===== src/rtl/pll_phase_scanner_if.sv =====
// Signal bundle between command/status logic, the PLL phase setter, the data checker and the scanner.
// slave = scanner side, master = command/checker/setter side.
interface pll_phase_scanner_if #(
    parameter int ERR_W = 16
);
    logic             start;
    logic             abort;
    logic             clksrc_sel;
    logic [7:0]       phase_first;
    logic [7:0]       phase_last;
    logic [7:0]       phase_step;
    logic             check_valid;
    logic             check_err;
    logic             pll_update;
    logic [7:0]       pll_phase;
    logic             pll_clksrc;
    logic             busy;
    logic             done;
    logic [7:0]       cur_phase;
    logic [7:0]       best_phase;
    logic [ERR_W-1:0] best_errs;

    modport master (
        output start, abort, clksrc_sel, phase_first, phase_last, phase_step,
        output check_valid, check_err,
        input  pll_update, pll_phase, pll_clksrc, busy, done, cur_phase, best_phase, best_errs
    );

    modport slave (
        input  start, abort, clksrc_sel, phase_first, phase_last, phase_step,
        input  check_valid, check_err,
        output pll_update, pll_phase, pll_clksrc, busy, done, cur_phase, best_phase, best_errs
    );
endinterface


===== src/rtl/pll_phase_scanner.sv =====
// Sweeps the PLL sampling phase, counts checker errors per point and re-applies the best phase (SCAN_CENTER_EN: centre of longest zero-error run).
// Latency: per point 1 update + SETTLE_CYCLES + WINDOW valid samples + 1 eval cycle; final apply adds SETTLE_CYCLES + 1.
// Backpressure: none; start is ignored while busy, abort returns to idle at the next edge.
module pll_phase_scanner #(
    parameter int SETTLE_CYCLES = 200000,
    parameter int WINDOW        = 4096,
    parameter int ERR_W         = 16
) (
    input  logic                clk,
    input  logic                rstn,
    pll_phase_scanner_if.slave  sif
);
    localparam int SCNT_W = (SETTLE_CYCLES > 1) ? $clog2(SETTLE_CYCLES) : 1;
    localparam int WCNT_W = (WINDOW > 1) ? $clog2(WINDOW) : 1;

    typedef enum logic [2:0] {
        S_IDLE, S_LOAD, S_SETTLE, S_MEASURE, S_EVAL, S_APPLY, S_APPLY_SETTLE, S_FINISH
    } state_t;

    state_t             state_q, state_d;
    logic [SCNT_W-1:0]  cnt_q, cnt_d;
    logic [WCNT_W-1:0]  samp_q, samp_d;
    logic [ERR_W-1:0]   errs_q, errs_d;
    logic [7:0]         cur_phase_q, cur_phase_d;
    logic [7:0]         last_q, last_d;
    logic [7:0]         step_q, step_d;
    logic               clksrc_q, clksrc_d;
    logic [7:0]         run_phase_q, run_phase_d;
    logic [ERR_W-1:0]   run_errs_q, run_errs_d;
    logic [7:0]         best_phase_q, best_phase_d;
    logic [ERR_W-1:0]   best_errs_q, best_errs_d;
    logic [7:0]         pll_phase_q, pll_phase_d;
    logic               pll_clksrc_q, pll_clksrc_d;

    logic               settle_end;
    logic               samp_last;
    logic [8:0]         next_phase;
    logic               sweep_end;
    logic [7:0]         cand_phase;
    logic [ERR_W-1:0]   cand_errs;
    logic [7:0]         final_phase;
    logic [ERR_W-1:0]   final_errs;

`ifdef SCAN_CENTER_EN
    logic               in_run_q, in_run_d;
    logic [7:0]         rs_q, rs_d;
    logic [8:0]         rlen_q, rlen_d;
    logic [7:0]         brs_q, brs_d;
    logic [7:0]         bre_q, bre_d;
    logic [8:0]         blen_q, blen_d;
    logic               c_zero;
    logic [7:0]         c_rs;
    logic [8:0]         c_rlen;
    logic [7:0]         c_brs;
    logic [7:0]         c_bre;
    logic [8:0]         c_blen;
    logic [8:0]         mid_sum;
`endif

    assign settle_end = (cnt_q == SCNT_W'(SETTLE_CYCLES - 1));
    assign samp_last  = (samp_q == WCNT_W'(WINDOW - 1));

    // Evaluation of the point just measured, shared by EVAL's next-state and datapath logic
    always_comb begin
        next_phase = {1'b0, cur_phase_q} + {1'b0, step_q};
        sweep_end  = next_phase[8] || (next_phase > {1'b0, last_q});
        if (errs_q < run_errs_q) begin
            cand_phase = cur_phase_q;
            cand_errs  = errs_q;
        end else begin
            cand_phase = run_phase_q;
            cand_errs  = run_errs_q;
        end
        final_phase = cand_phase;
        final_errs  = cand_errs;
`ifdef SCAN_CENTER_EN
        c_zero  = (errs_q == '0);
        c_rs    = (c_zero && !in_run_q) ? cur_phase_q : rs_q;
        c_rlen  = c_zero ? (in_run_q ? rlen_q + 9'd1 : 9'd1) : 9'd0;
        c_brs   = brs_q;
        c_bre   = bre_q;
        c_blen  = blen_q;
        if (c_zero && (c_rlen > blen_q)) begin
            c_brs  = c_rs;
            c_bre  = cur_phase_q;
            c_blen = c_rlen;
        end
        mid_sum = {1'b0, c_brs} + {1'b0, c_bre};
        if (c_blen != 9'd0) begin
            final_phase = mid_sum[8:1];
            final_errs  = '0;
        end
`endif
    end

    always_comb begin
        state_d = state_q;
        case (state_q)
            S_IDLE:         if (sif.start) state_d = S_LOAD;
            S_LOAD:         state_d = S_SETTLE;
            S_SETTLE:       if (settle_end) state_d = S_MEASURE;
            S_MEASURE:      if (sif.check_valid && samp_last) state_d = S_EVAL;
            S_EVAL:         state_d = sweep_end ? S_APPLY : S_LOAD;
            S_APPLY:        state_d = S_APPLY_SETTLE;
            S_APPLY_SETTLE: if (settle_end) state_d = S_FINISH;
            S_FINISH:       state_d = S_IDLE;
            default:        state_d = S_IDLE;
        endcase
        if (sif.abort) state_d = S_IDLE;
    end

    always_comb begin
        cnt_d        = '0;
        samp_d       = samp_q;
        errs_d       = errs_q;
        cur_phase_d  = cur_phase_q;
        last_d       = last_q;
        step_d       = step_q;
        clksrc_d     = clksrc_q;
        run_phase_d  = run_phase_q;
        run_errs_d   = run_errs_q;
        best_phase_d = best_phase_q;
        best_errs_d  = best_errs_q;
        pll_phase_d  = pll_phase_q;
        pll_clksrc_d = pll_clksrc_q;
`ifdef SCAN_CENTER_EN
        in_run_d = in_run_q;
        rs_d     = rs_q;
        rlen_d   = rlen_q;
        brs_d    = brs_q;
        bre_d    = bre_q;
        blen_d   = blen_q;
`endif
        if (((state_q == S_SETTLE) || (state_q == S_APPLY_SETTLE)) && !settle_end) begin
            cnt_d = cnt_q + SCNT_W'(1);
        end
        case (state_q)
            S_IDLE: begin
                if (state_d == S_LOAD) begin
                    cur_phase_d  = sif.phase_first;
                    last_d       = sif.phase_last;
                    step_d       = (sif.phase_step == 8'd0) ? 8'd1 : sif.phase_step;
                    clksrc_d     = sif.clksrc_sel;
                    run_phase_d  = sif.phase_first;
                    run_errs_d   = '1;
                    pll_phase_d  = sif.phase_first;
                    pll_clksrc_d = sif.clksrc_sel;
`ifdef SCAN_CENTER_EN
                    in_run_d = 1'b0;
                    rs_d     = 8'd0;
                    rlen_d   = 9'd0;
                    brs_d    = 8'd0;
                    bre_d    = 8'd0;
                    blen_d   = 9'd0;
`endif
                end
            end
            S_LOAD: begin
                samp_d = '0;
                errs_d = '0;
            end
            S_MEASURE: begin
                if (sif.check_valid) begin
                    samp_d = samp_q + WCNT_W'(1);
                    if (sif.check_err && (errs_q != '1)) errs_d = errs_q + ERR_W'(1);
                end
            end
            S_EVAL: begin
                run_phase_d = cand_phase;
                run_errs_d  = cand_errs;
`ifdef SCAN_CENTER_EN
                in_run_d = c_zero;
                rs_d     = c_rs;
                rlen_d   = c_rlen;
                brs_d    = c_brs;
                bre_d    = c_bre;
                blen_d   = c_blen;
`endif
                if (state_d == S_LOAD) begin
                    cur_phase_d = next_phase[7:0];
                    pll_phase_d = next_phase[7:0];
                end else if (state_d == S_APPLY) begin
                    best_phase_d = final_phase;
                    best_errs_d  = final_errs;
                    pll_phase_d  = final_phase;
                end
            end
            default: ;
        endcase
    end

    always_ff @(posedge clk or negedge rstn) begin
        if (!rstn) begin
            state_q      <= S_IDLE;
            cnt_q        <= '0;
            samp_q       <= '0;
            errs_q       <= '0;
            cur_phase_q  <= 8'd0;
            last_q       <= 8'd0;
            step_q       <= 8'd1;
            clksrc_q     <= 1'b0;
            run_phase_q  <= 8'd0;
            run_errs_q   <= '1;
            best_phase_q <= 8'd0;
            best_errs_q  <= '1;
            pll_phase_q  <= 8'd0;
            pll_clksrc_q <= 1'b0;
        end else begin
            state_q      <= state_d;
            cnt_q        <= cnt_d;
            samp_q       <= samp_d;
            errs_q       <= errs_d;
            cur_phase_q  <= cur_phase_d;
            last_q       <= last_d;
            step_q       <= step_d;
            clksrc_q     <= clksrc_d;
            run_phase_q  <= run_phase_d;
            run_errs_q   <= run_errs_d;
            best_phase_q <= best_phase_d;
            best_errs_q  <= best_errs_d;
            pll_phase_q  <= pll_phase_d;
            pll_clksrc_q <= pll_clksrc_d;
        end
    end

`ifdef SCAN_CENTER_EN
    always_ff @(posedge clk or negedge rstn) begin
        if (!rstn) begin
            in_run_q <= 1'b0;
            rs_q     <= 8'd0;
            rlen_q   <= 9'd0;
            brs_q    <= 8'd0;
            bre_q    <= 8'd0;
            blen_q   <= 9'd0;
        end else begin
            in_run_q <= in_run_d;
            rs_q     <= rs_d;
            rlen_q   <= rlen_d;
            brs_q    <= brs_d;
            bre_q    <= bre_d;
            blen_q   <= blen_d;
        end
    end
`endif

    always_comb begin
        sif.pll_update = (state_q == S_LOAD) || (state_q == S_APPLY);
        sif.busy       = (state_q != S_IDLE) && (state_q != S_FINISH);
        sif.done       = (state_q == S_FINISH);
        sif.pll_phase  = pll_phase_q;
        sif.pll_clksrc = pll_clksrc_q;
        sif.cur_phase  = cur_phase_q;
        sif.best_phase = best_phase_q;
        sif.best_errs  = best_errs_q;
    end
endmodule

===== src/flat_wrapper.sv =====
// flat-port wrapper written by rule: the top's interface ports become plain ports
module pll_phase_scanner_flat 
#(
    parameter int SETTLE_CYCLES = 200000,
    parameter int WINDOW        = 4096,
    parameter int ERR_W         = 16
)
  (clk, rstn, sif_start, sif_abort, sif_clksrc_sel, sif_phase_first, sif_phase_last, sif_phase_step, sif_check_valid, sif_check_err, sif_pll_update, sif_pll_phase, sif_pll_clksrc, sif_busy, sif_done, sif_cur_phase, sif_best_phase, sif_best_errs);
  pll_phase_scanner_if #(.ERR_W(ERR_W)) sif_i ();
  input  logic clk;
  input  logic rstn;
  input wire logic [$bits(sif_i.start)-1:0] sif_start;
  input wire logic [$bits(sif_i.abort)-1:0] sif_abort;
  input wire logic [$bits(sif_i.clksrc_sel)-1:0] sif_clksrc_sel;
  input wire logic [$bits(sif_i.phase_first)-1:0] sif_phase_first;
  input wire logic [$bits(sif_i.phase_last)-1:0] sif_phase_last;
  input wire logic [$bits(sif_i.phase_step)-1:0] sif_phase_step;
  input wire logic [$bits(sif_i.check_valid)-1:0] sif_check_valid;
  input wire logic [$bits(sif_i.check_err)-1:0] sif_check_err;
  output wire logic [$bits(sif_i.pll_update)-1:0] sif_pll_update;
  output wire logic [$bits(sif_i.pll_phase)-1:0] sif_pll_phase;
  output wire logic [$bits(sif_i.pll_clksrc)-1:0] sif_pll_clksrc;
  output wire logic [$bits(sif_i.busy)-1:0] sif_busy;
  output wire logic [$bits(sif_i.done)-1:0] sif_done;
  output wire logic [$bits(sif_i.cur_phase)-1:0] sif_cur_phase;
  output wire logic [$bits(sif_i.best_phase)-1:0] sif_best_phase;
  output wire logic [$bits(sif_i.best_errs)-1:0] sif_best_errs;
  assign sif_i.start = sif_start;
  assign sif_i.abort = sif_abort;
  assign sif_i.clksrc_sel = sif_clksrc_sel;
  assign sif_i.phase_first = sif_phase_first;
  assign sif_i.phase_last = sif_phase_last;
  assign sif_i.phase_step = sif_phase_step;
  assign sif_i.check_valid = sif_check_valid;
  assign sif_i.check_err = sif_check_err;
  assign sif_pll_update = sif_i.pll_update;
  assign sif_pll_phase = sif_i.pll_phase;
  assign sif_pll_clksrc = sif_i.pll_clksrc;
  assign sif_busy = sif_i.busy;
  assign sif_done = sif_i.done;
  assign sif_cur_phase = sif_i.cur_phase;
  assign sif_best_phase = sif_i.best_phase;
  assign sif_best_errs = sif_i.best_errs;
  pll_phase_scanner #(.SETTLE_CYCLES(SETTLE_CYCLES), .WINDOW(WINDOW), .ERR_W(ERR_W)) u_core (.clk(clk), .rstn(rstn), .sif(sif_i));
endmodule

===== config.mk =====
export PLATFORM = ihp-sg13g2
export DESIGN_NAME = pll_phase_scanner_flat
export DESIGN_NICKNAME = d
export VERILOG_FILES = /design/src/rtl/pll_phase_scanner_if.sv /design/src/rtl/pll_phase_scanner.sv /design/src/flat_wrapper.sv
export SDC_FILE = /design/constraint.sdc
export NUM_CORES = 1
export LEC_CHECK = 0
export ABC_AREA = 1
export BUFFER_PORTS_ARGS = -buffer_cell sg13g2_buf_2
export CAP_MARGIN = 0
export CORE_AREA = 18 18 186 272
export DETAILED_ROUTE_END_ITERATION = 10
export DIE_AREA = 0 0 204 290
export GPL_TIMING_DRIVEN = 0
export PLACE_DENSITY = 0.51
export SYNTH_ARGS = -nofsm -noshare
export SYNTH_HDL_FRONTEND = slang
export SYNTH_SLANG_ARGS = --single-unit

===== constraint.sdc =====
create_clock -name clk -period 5.7 [get_ports clk]
set_input_delay 1.71 -clock clk [delete_from_list [all_inputs] [get_ports clk]]
set_output_delay 1.71 -clock clk [all_outputs]
set_load 0.02 [all_outputs]

==> flow_summary.toml, run 1 <==
[outcome]
outcome = "complete, but fails checks"
violations = "fanout limit"

[synthesis]
synth.avg_cell_area_um2 = 14.39
synth_comb_area_leader = "simple AND/OR/NAND/NOR gates"
synth-compound-area-share_pct = 13.08
synth-seq-cells = 130
synth-simple-area-share_pct = 25.08
synthCells = 866
synth_xor_area_share_pct = 1.398
yosysUniqueCellTypes = 33
synth_mux_area_share_pct = 0
yosysWarningCount = 1
syn-num-nets = 897
synth-seq-area-share_pct = 51.11
syn-cell-area_um2 = 12460

[timing]
period_minus_slack_ns = 3.052
finalSetupTns_ns = 0
hold_violations = 0
finalCritPeriodShare_pct = 53.54
fmax_ghz = 0.3277
tightestPinTransition_ns = 0.2731
relSlewSlack_pct = 89.11
drv_slew = 0
rsz0062_at_grt = "no"
fanout_violations = 1
fin_skew_ns = 0.006645
setup_violations = 0

[clock_network]
postCtsResizedCells = 0
clock_latency_ns = 0.37
cts.path.max_buffers = 3
cts_root_buf = "buf_8"
cts_setup_buffers = 0
cts.sinks = 130
cts_tree = "done"
h-tree-depth = 5
cts_hold_buffers = 0
clk_pin_slew_ns = 0.02
cts_buffers = 49

[drt]
dr.pass1.iters = 4
ant_nets = 0
metal4_length_um = 666
metal2_length_um = 14580
vias = 5855
wirelength_um = 26310
drt_iter0_drc = 230
drc = 0
wl_per_cell_um = 25.25
wl_metal3_um = 11060
viasPerCell = 5.619

[worst_setup_path]
path_class = "primary input to flip-flop"
crit_chain = "buf_2, nand2b_1, a22oi_1, a21oi_2, and2_1, buf_8, buf_1, inv_8, nor2_2, nor2_2, buf_1, inv_4, buf_8, buf_1, o21ai_1"
crit_slowest_cell = "buf_1"
slowest_delay_ns = 0.22
crit_top_cell = "buf_1"
start_kind = "primary input"
cp.required_ns = 5.95
cp-end-kind = "flip-flop"
crit_fanout = 8
cp_num_buf_inv = 8
cpLargestDelayFamily = "buffers and inverters"
worstPathArrival_ns = 3.30

[place]
gp_congestion = 0.4887
portBuffers = 74
hpwl_um = 20690
dpl_cell_area_um2 = 13500

[pwr]
p_leak_nw = 1750
ir_drop_mv = 2.713
p_per_area_nw_per_um2 = 201.7

[grt]
grt_usage_pct = 6.108
grt_pass1_wl_um = 40800
grt_overflow = 0
grt_antenna_before_repair = 0
first_global_vias = 6054
grt_max_degree = 17

[final_layout]
mostFrequentLayoutCells = "nand2_1, inv_1, dfrbpq_1, o21ai_1, buf_2"
nets = 1073
seq_area_um2 = 6369
final_cell_area_um2 = 15020
nFillCells = 2740
multi_input_area_um2 = 4928
diodes = 0
area_growth_pct = 20.52
final_common_cell = "nand2_1"
layout-drive-gt1-share_pct = 17.75

[die]
ios = 75
dieWidth_um = 204
num_rows = 66
initial_core_util_pct = 29.81
core_area_um2 = 41790
design.die.area_um2 = 59160
dieHeight_um = 290
nWellTaps = 0

[min_path]
hp-class = "flip-flop to flip-flop"

[flow_run]
maxCapViolations = 0
-- cells in the mapped netlist --
cell | instances | share of area (%)
a221oi_1 | 1 | 0.12
xor2_1 | 9 | 1.0
buf_1 | 15 | 0.87
and3_1 | 1 | 0.10
nor2_2 | 17 | 1.5
buf_2 | 5 | 0.36
inv_4 | 1 | 0.087
inv_2 | 8 | 0.47
nand2b_1 | 30 | 2.2
inv_1 | 130 | 5.7
a21o_1 | 1 | 0.10
buf_4 | 5 | 0.58
nand3_1 | 36 | 2.6
o21ai_1 | 90 | 6.6
nand2_1 | 149 | 8.7
a21oi_1 | 73 | 5.3
or4_1 | 1 | 0.12
nor2b_2 | 3 | 0.31
inv_8 | 1 | 0.15
nor2b_1 | 15 | 1.1
buf_8 | 6 | 1.1
nor3_1 | 19 | 1.4
and4_1 | 1 | 0.12
xnor2_1 | 3 | 0.35
nand3b_1 | 1 | 0.10
nor2_1 | 78 | 4.5
dfrbpq_1 | 130 | 51
a21oi_2 | 4 | 0.47
nand4_1 | 11 | 0.96
and2_1 | 1 | 0.073
a22oi_1 | 6 | 0.52
nand2_2 | 12 | 1.0
nor4_1 | 3 | 0.26
-- through the flow --
stage	instances	setup WS [ns]	hold slack, ns	power (W)	util (%)
floorplan	866	2.976	0.2456	0.001722	-
global placement	940	1.993	0.2648	0.001859	31.42
detailed placement	991	2.238	0.2642	0.001867	32.30
CTS	1042	2.649	0.2716	0.003053	35.93
global route	1042	2.491	0.2836	0.003163	35.93
finish	1042	2.648	0.2693	0.003028	35.93
-- kinds of logic (layout without fill, tap and decap cells) --
kind of cell | count (synthesis) | in the layout
buf+inv | 171 | 347
flops | 130 | 130
simple gates | 378 | 378
compound gates | 175 | 175
xor+xnor | 12 | 12
-- registers in the layout, indices dropped and copies added (netlist names) --
register               flops
u_core.cnt_q              18
u_core.errs_q             16
u_core.last_q              8
u_core.run_errs_q         16
u_core.run_phase_q         8
u_core.samp_q             12
u_core.sif.best_errs      16
u_core.sif.best_phase      8
u_core.sif.cur_phase       8
u_core.sif.pll_clksrc      1
u_core.sif.pll_phase       8
u_core.state_q             3
u_core.step_q              8
-- final cells by class --
class / count / area share, %
inverters: 140 / 5.292
plain buffers: 31 / 2.453
multi-input cells: 565 / 32.82
flip-flops and latches: 130 / 42.41
clock inverters: 2 / 0.07250
repair buffers: 125 / 6.936
clock buffers: 49 / 10.02
-- path summary, 6_finish.rpt --
check | from | to | slack [ns] | cells past startpoint
min in group asynchronous | rstn | u_core.sif.best_errs[1]$_DFFE_PN1P_ | 1.67 | 2
setup / recovery | sif_start | u_core.run_errs_q[13]$_DFFE_PN1P_ | 2.65 | 15
max in group asynchronous | rstn | u_core.step_q[4]$_DFFE_PN0P_ | 3.39 | 4
hold / removal | u_core.cnt_q[0]$_DFF_PN0_ | u_core.cnt_q[0]$_DFF_PN0_ | 0.27 | 1
setup reg to reg | u_core.samp_q[1]$_DFFE_PN0P_ | u_core.run_errs_q[13]$_DFFE_PN1P_ | 3.06 | 25
hold reg to reg | u_core.cnt_q[0]$_DFF_PN0_ | u_core.cnt_q[0]$_DFF_PN0_ | 0.27 | 1
-- report_power, final --
part | switching (W) | internal, W | total, W
registers | 0.0000542 | 0.00138 | 0.00143
logic | 0.000249 | 0.000171 | 0.000420
clock network | 0.000345 | 0.000832 | 0.00118
total | 0.000648 | 0.00238 | 0.00303
-- layer usage --
layer   vias to the layer above  GRT usage [%]  share of wire, %
Metal1                     3230              -                 -
Metal2                     2536          16.08                55
Metal3                       89          9.037                42
Metal4                        0         0.1045               2.5
Metal5                        -              0                 0
Note: power is estimated with default switching activity, not from simulation.
==> run 2: changes to the inputs <==
--- a/config.mk
+++ b/config.mk
@@ -5,14 +5,14 @@
 export SDC_FILE = /design/constraint.sdc
 export NUM_CORES = 1
 export LEC_CHECK = 0
-export ABC_AREA = 1
+export ABC_AREA = 0
 export BUFFER_PORTS_ARGS = -buffer_cell sg13g2_buf_2
 export CAP_MARGIN = 0
-export CORE_AREA = 18 18 186 272
+export CORE_AREA = 18 18 191 279
 export DETAILED_ROUTE_END_ITERATION = 10
-export DIE_AREA = 0 0 204 290
+export DIE_AREA = 0 0 209 297
 export GPL_TIMING_DRIVEN = 0
-export PLACE_DENSITY = 0.51
+export PLACE_DENSITY = 0.53
 export SYNTH_ARGS = -nofsm -noshare
 export SYNTH_HDL_FRONTEND = slang
 export SYNTH_SLANG_ARGS = --single-unit
==> constraint.sdc (replaced) <==
create_clock -name clk -period 2.8 [get_ports clk]
set_input_delay 0.84 -clock clk [delete_from_list [all_inputs] [get_ports clk]]
set_output_delay 0.84 -clock clk [all_outputs]
set_load 0.02 [all_outputs]
==> run 2 against run 1 <==
The run still ends with fanout limit unresolved; global-route usage up 0.35 points; critical path depth up 2; first-iteration DRC count up 63%; clock skew down 0.00081 ns; critical endpoint is now u_core.errs_q[6]$_DFFE_PN0P_; largest cell class unchanged.
==> flow_summary.toml, run 2 <==
[final_layout]
fin_util_pct = 35.99
regMostFlops = "u_core.cnt_q"
nets = 1041
diodes = 0
layout-drive-gt1-share_pct = 17.92
area_growth_pct = 20.77
final_common_cell = "dfrbpq_1"
mostFrequentLayoutCells = "dfrbpq_1, buf_1, nor2_1, o21ai_1, buf_2"
instances_no_fill = 1010
largest_reg_flops = 18

[drt]
wirelength_um = 29830
ant_nets = 0
vias = 6309
drc = 0
metal2_length_um = 17150
wl_per_cell_um = 29.53
drt_iter0_drc = 374
dr.pass1.iters = 4
metal4_length_um = 1310
wl_metal3_um = 11360
viasPerCell = 6.247

[pwr]
p_per_area_nw_per_um2 = 401.4
p_leak_nw = 1860
ir_drop_mv = 4.011

[outcome]
violations = "fanout limit"
outcome = "complete, but fails checks"

[clock_network]
clk_pin_slew_ns = 0.02
cts.path.max_buffers = 3
cts.sinks = 130
cts_tree = "done"
cts_root_buf = "buf_8"
cts_buffers = 49
cts_hold_buffers = 0
clock_latency_ns = 0.37
h-tree-depth = 5

[synthesis]
syn-num-nets = 849
yosysMostFrequentCell = "dfrbpq_1"
synth.avg_cell_area_um2 = 16.14
synth.area.top_cells = "dfrbpq_1, o21ai_1, nor2_1"
synth_top_area_share_pct = 48.25
synth-seq-cells = 130
synth_common_cells = "dfrbpq_1, nor2_1, o21ai_1"
synth_flop_cell = "dfrbpq_1"
synth-seq-area-share_pct = 48.25
synthCells = 818
yosysUniqueCellTypes = 35
synth_top_area_cell = "dfrbpq_1"
yosysWarningCount = 1
syn-cell-area_um2 = 13200

[die]
nWellTaps = 0
dieHeight_um = 297
design.die.area_um2 = 62070
initial_core_util_pct = 29.80
dieWidth_um = 209
ios = 75
core_area_um2 = 44290
num_rows = 68

[grt]
grt_overflow = 0
first_global_vias = 6328
grt_antenna_before_repair = 0
grt_util_metal3_pct = 8.721
grt_use_metal4_pct = 0.01415
grt_usage_pct = 6.456
grt_max_degree = 17
grt_pass1_wl_um = 45150
grt_use_metal2_pct = 18.20
top_usage_layer = "Metal2"

[place]
gp_congestion = 0.4839
portBuffers = 74
dp_cells = 952
hpwl_um = 23180

[timing]
relSlewSlack_pct = 85.52
period_minus_slack_ns = 2.585
drv_slew = 0
hold_violations = 0
fmax_ghz = 0.3869
finalCritPeriodShare_pct = 92.31
fanout_violations = 1
tightestPinTransition_ns = 0.3632
fin_skew_ns = 0.005830
rsz0062_at_grt = "no"
setup_violations = 0

[worst_setup_path]
crit_fanout = 8
cp-end-kind = "flip-flop"
start_kind = "flip-flop"
cp.required_ns = 3.04
path_class = "flip-flop to flip-flop"
worstPathArrival_ns = 2.82

[min_path]
hp-class = "flip-flop to flip-flop"

[flow_run]
maxCapViolations = 0
==> run 2: cell count changes after synthesis, moves of 13 or more <==
cell      before  now
mux2_1         0   24
nand2_1      149   70
a21oi_1       73   46
nor2_2        17    0
nor2_1        78   96
nand2b_1      30   17
and2_1         1   21
buf_1         15   41
nor2b_1       15    2
xnor2_1        3   25
inv_1        130   47
==> run 2: critical path: stages (launching register included) <==
cell,delay (ns)
dfrbpq_1,0.17
buf_4,0.10
buf_2,0.14
and4_1,0.24
and4_1,0.18
buf_1,0.13
and4_1,0.18
buf_1,0.13
and4_1,0.22
and2_1,0.15
nand3_1,0.10
a21oi_1,0.12
nor2_1,0.12
buf_2,0.12
buf_1,0.16
o21ai_1,0.08
nand2_1,0.07
o21ai_1,0.04
==> run 2: repair_timing <==
action                     4_1_cts  5_1_grt
pin swaps                        4        8
resized for setup                7       10
cloned                           0        0
setup buffers                    3        4
setup endpoints to repair       33       36
==> run 2: metal layers <==
| metal | vias to the layer above | share of wire [%] |
|---|---|---|
| Metal5 | - | 0.030 |
| Metal2 | 2868 | 57 |
| Metal1 | 3291 | - |
| Metal3 | 148 | 38 |
| Metal4 | 2 | 4.4 |
==> run 2: through the flow <==
step                instance area [um2]  total power [W]  hold WS (ns)  setup TNS (ns)  setup slack [ns]
global placement                  13870         0.003970        0.2763        -0.01337         -0.002713
detailed placement                14310         0.003998        0.2806          -8.255           -0.5122
global route                      15940         0.006648        0.2997               0          0.002592
finish                            15940         0.006398        0.2858               0            0.2153
CTS                               15870         0.006425        0.2886               0           0.04044
floorplan                         13200         0.003626        0.2667               0            0.7083
==> run 2: path summary, 6_finish.rpt <==
kind / from / end / cells after the start / slack (ns)
worst min-delay path: u_core.run_phase_q[3]$_DFFE_PN0P_ / u_core.run_phase_q[3]$_DFFE_PN0P_ / 2 / 0.29
min in group asynchronous: rstn / u_core.sif.best_errs[5]$_DFFE_PN1P_ / 3 / 1.07
worst max register to register: u_core.errs_q[1]$_DFFE_PN0P_ / u_core.errs_q[6]$_DFFE_PN0P_ / 17 / 0.22
max in group asynchronous: rstn / u_core.errs_q[13]$_DFFE_PN0P_ / 5 / 1.04
worst min register to register: u_core.run_phase_q[3]$_DFFE_PN0P_ / u_core.run_phase_q[3]$_DFFE_PN0P_ / 2 / 0.29
worst max-delay path: u_core.errs_q[1]$_DFFE_PN0P_ / u_core.errs_q[6]$_DFFE_PN0P_ / 17 / 0.22
==> run 2: logic make-up (layout without fill, tap and decap cells) <==
kind of cell | count (synthesis) | after routing | share of synthesized area (%)
AND/OR/NAND/NOR | 309 | 309 | 19.85
AO/OA/AOI/OAI | 190 | 190 | 14.48
flip-flops | 130 | 130 | 48.25
buffers and inverters | 111 | 303 | 7.808
XOR/XNOR | 45 | 45 | 4.949
multiplexers | 33 | 33 | 4.660
==> run 2: layout make-up <==
type | instances | area (um2)
clock inverter | 2 | 10.89
buffer | 64 | 774.7
timing repair buffer | 141 | 1216
clock buffer | 49 | 1504
multi-input combinational | 577 | 5812
inverter | 47 | 255.8
fill | 2884 | 28350
sequential | 130 | 6369
==> run 2: power breakdown <==
group,switching (W),internal [W]
Clock,0.000700,0.00169
Combinational,0.000625,0.000479
Sequential,0.000106,0.00279
==> run 3: changes to the inputs <==
--- a/config.mk
+++ b/config.mk
@@ -8,11 +8,11 @@
 export ABC_AREA = 0
 export BUFFER_PORTS_ARGS = -buffer_cell sg13g2_buf_2
 export CAP_MARGIN = 0
-export CORE_AREA = 18 18 191 279
+export CORE_AREA = 18 18 147 214
 export DETAILED_ROUTE_END_ITERATION = 10
-export DIE_AREA = 0 0 209 297
+export DIE_AREA = 0 0 165 232
 export GPL_TIMING_DRIVEN = 0
-export PLACE_DENSITY = 0.53
+export PLACE_DENSITY = 0.83
 export SYNTH_ARGS = -nofsm -noshare
 export SYNTH_HDL_FRONTEND = slang
 export SYNTH_SLANG_ARGS = --single-unit
==> run 3 against run 2 <==
The flow still finishes with violations (fanout limit); global-route usage is 3.5 points higher; critical endpoint is now u_core.sif.best_errs[11]$_DFFE_PN1P_; highest routed layer unchanged; clock-buffer cell count did not move; clock power about the same; die area decreased by 38%; largest cell class unchanged; sequential share of layout area is 0.082 points lower; via count increased by 5.7%; core utilization grew 28 points; fmax fell by 3.5%; combinational power about the same.
==> flow_summary.toml, run 3 (same netlist as run 2, synthesis figures left out) <==
[outcome]
outcome = "complete, but fails checks"
violations = "fanout limit"

[timing]
drv_slew = 0
postLayoutSetupSlackWorst_ns = 0.1219
hold_ws_ns = 0.2943
relSlewSlack_pct = 82.62
hold_violations = 0
fmax_ghz = 0.3734
setup_violations = 0
period_minus_slack_ns = 2.678
fanout_violations = 1
finalSetupTns_ns = 0
finalCritPeriodShare_pct = 95.65
fin_skew_ns = 0.006599
tightestPinTransition_ns = 0.4359

[place]
place_ws_ns = -0.5324
gp_congestion = 0.5020
dp_cells = 951
hpwl_um = 21340
portBuffers = 74

[drt]
dr.pass1.iters = 5
wirelength_um = 28100
drt_iter0_drc = 567
vias = 6671
ant_nets = 0
wl_per_cell_um = 27.68
drc = 0
viasPerCell = 6.572

[worst_setup_path]
crit_fanout = 8
crit_slowest_cell = "dfrbpq_1"
worstPathArrival_ns = 2.92
crit_top_cell = "buf_2"
cp-end-kind = "flip-flop"
path_class = "flip-flop to flip-flop"
cp.required_ns = 3.04
slowest_delay_ns = 0.20
start_kind = "flip-flop"
crit_chain = "buf_8, buf_2, or2_1, and2_1, a221oi_1, buf_2, buf_1, o21ai_1, nand3_1, nand4_1, nand4_1, a21o_1, buf_8, buf_2, a21oi_2, buf_1, buf_8, buf_2, mux2_1"

[die]
dieWidth_um = 165
design.die.area_um2 = 38280
ios = 75
initial_core_util_pct = 53.23
num_rows = 51
core_area_um2 = 24800
dieHeight_um = 232
nWellTaps = 0

[pwr]
pwr-share-comb_pct = 17.6
p_per_area_nw_per_um2 = 400.6
sw_frac_of_total_pct = 22.16
seqPwrFrac_pct = 45.4
p_leak_nw = 670.6
p_int_w = 0.004980
p_clk_share_pct = 37.0
ir_drop_mv = 6.870
switching_power_w = 0.001418

[final_layout]
regMostFlops = "u_core.cnt_q"
instances_no_fill = 1015
nets = 1046
layout-drive-gt1-share_pct = 18.03
area_growth_pct = 21.02
final_common_cell = "dfrbpq_1"
multi_input_area_um2 = 5819
nFillCells = 1203
fin_util_pct = 64.41
mostFrequentLayoutCells = "dfrbpq_1, buf_1, nor2_1, o21ai_1, buf_2"
seq_area_um2 = 6369
diodes = 0
largest_reg_flops = 18

[grt]
grt_usage_pct = 9.961
first_global_vias = 6313
grt_pass1_wl_um = 43590
grt_overflow = 0
grt_antenna_before_repair = 0
grt_max_degree = 17

[flow_run]
maxCapViolations = 0

[min_path]
hp-class = "flip-flop to flip-flop"

[clock_network]
cts.path.max_buffers = 3
clock_latency_ns = 0.36
clk_pin_slew_ns = 0.03
h-tree-depth = 5
cts_root_buf = "buf_8"
cts_buffers = 49
cts_tree = "done"
cts.sinks = 130
## run 3: metal layers
layer	wire length (um)	part of all wire (%)	track usage, %
Metal3	10110	36	12.72
Metal5	26	0.093	0
Metal4	2855	10	1.158
Metal2	15110	54	27.45
## run 3: power groups by stage
stage	Sequential, W	Clock [W]	Combinational, W
CTS	0.00290	0.00238	0.00110
global route	0.00292	0.00247	0.00123
finish	0.00290	0.00237	0.00113
detailed placement	0.00292	0	0.00105
floorplan	0.00293	0	0.000693
global placement	0.00292	0	0.000996
## run 3: area by class of cell
| class | instances | share of cell area (%) |
|---|---|---|
| Timing Repair Buffer | 146 | 7.769 |
| Sequential cell | 130 | 39.87 |
| Inverter | 47 | 1.602 |
| Clock buffer | 49 | 9.416 |
| Multi-Input combinational cell | 577 | 36.43 |
| Clock inverter | 2 | 0.06815 |
| Buffer | 64 | 4.850 |
## run 3: critical path, delay by kind of cell (launching register included)
family	cells	cell delay, ns
compound gates	4	0.55
buf+inv	9	0.96
flops	1	0.20
mux	1	0.19
simple gates	5	0.64
## run 3: metrics by stage
stage	area (um2)	total power, W
after floorplan	13200	0.003626
after global placement	13870	0.003917
after detailed placement	14300	0.003969
after CTS	15900	0.006378
after global routing	15970	0.006622
final	15970	0.006399
## run 3: repair_timing
action | in CTS | in global routing
resized for setup | 6 | 11
pin swaps | 6 | 8
setup buffers | 8 | 5
hold buffers | 0 | 0
endpoints found under the setup margin | 28 | 33
## run 3: final timing paths
kind                                                     start                                   end  slack, ns  depth (start not counted)
hold / removal               u_core.run_phase_q[3]$_DFFE_PN0P_     u_core.run_phase_q[3]$_DFFE_PN0P_       0.29                          2
hold reg to reg              u_core.run_phase_q[3]$_DFFE_PN0P_     u_core.run_phase_q[3]$_DFFE_PN0P_       0.29                          2
setup / recovery           u_core.sif.cur_phase[2]$_DFFE_PN0P_  u_core.sif.best_errs[11]$_DFFE_PN1P_       0.12                         19
max in group asynchronous                                 rstn         u_core.errs_q[15]$_DFFE_PN0P_       1.15                          5
setup reg to reg           u_core.sif.cur_phase[2]$_DFFE_PN0P_  u_core.sif.best_errs[11]$_DFFE_PN1P_       0.12                         19
min in group asynchronous                                 rstn   u_core.sif.best_errs[7]$_DFFE_PN1P_       0.91                          2
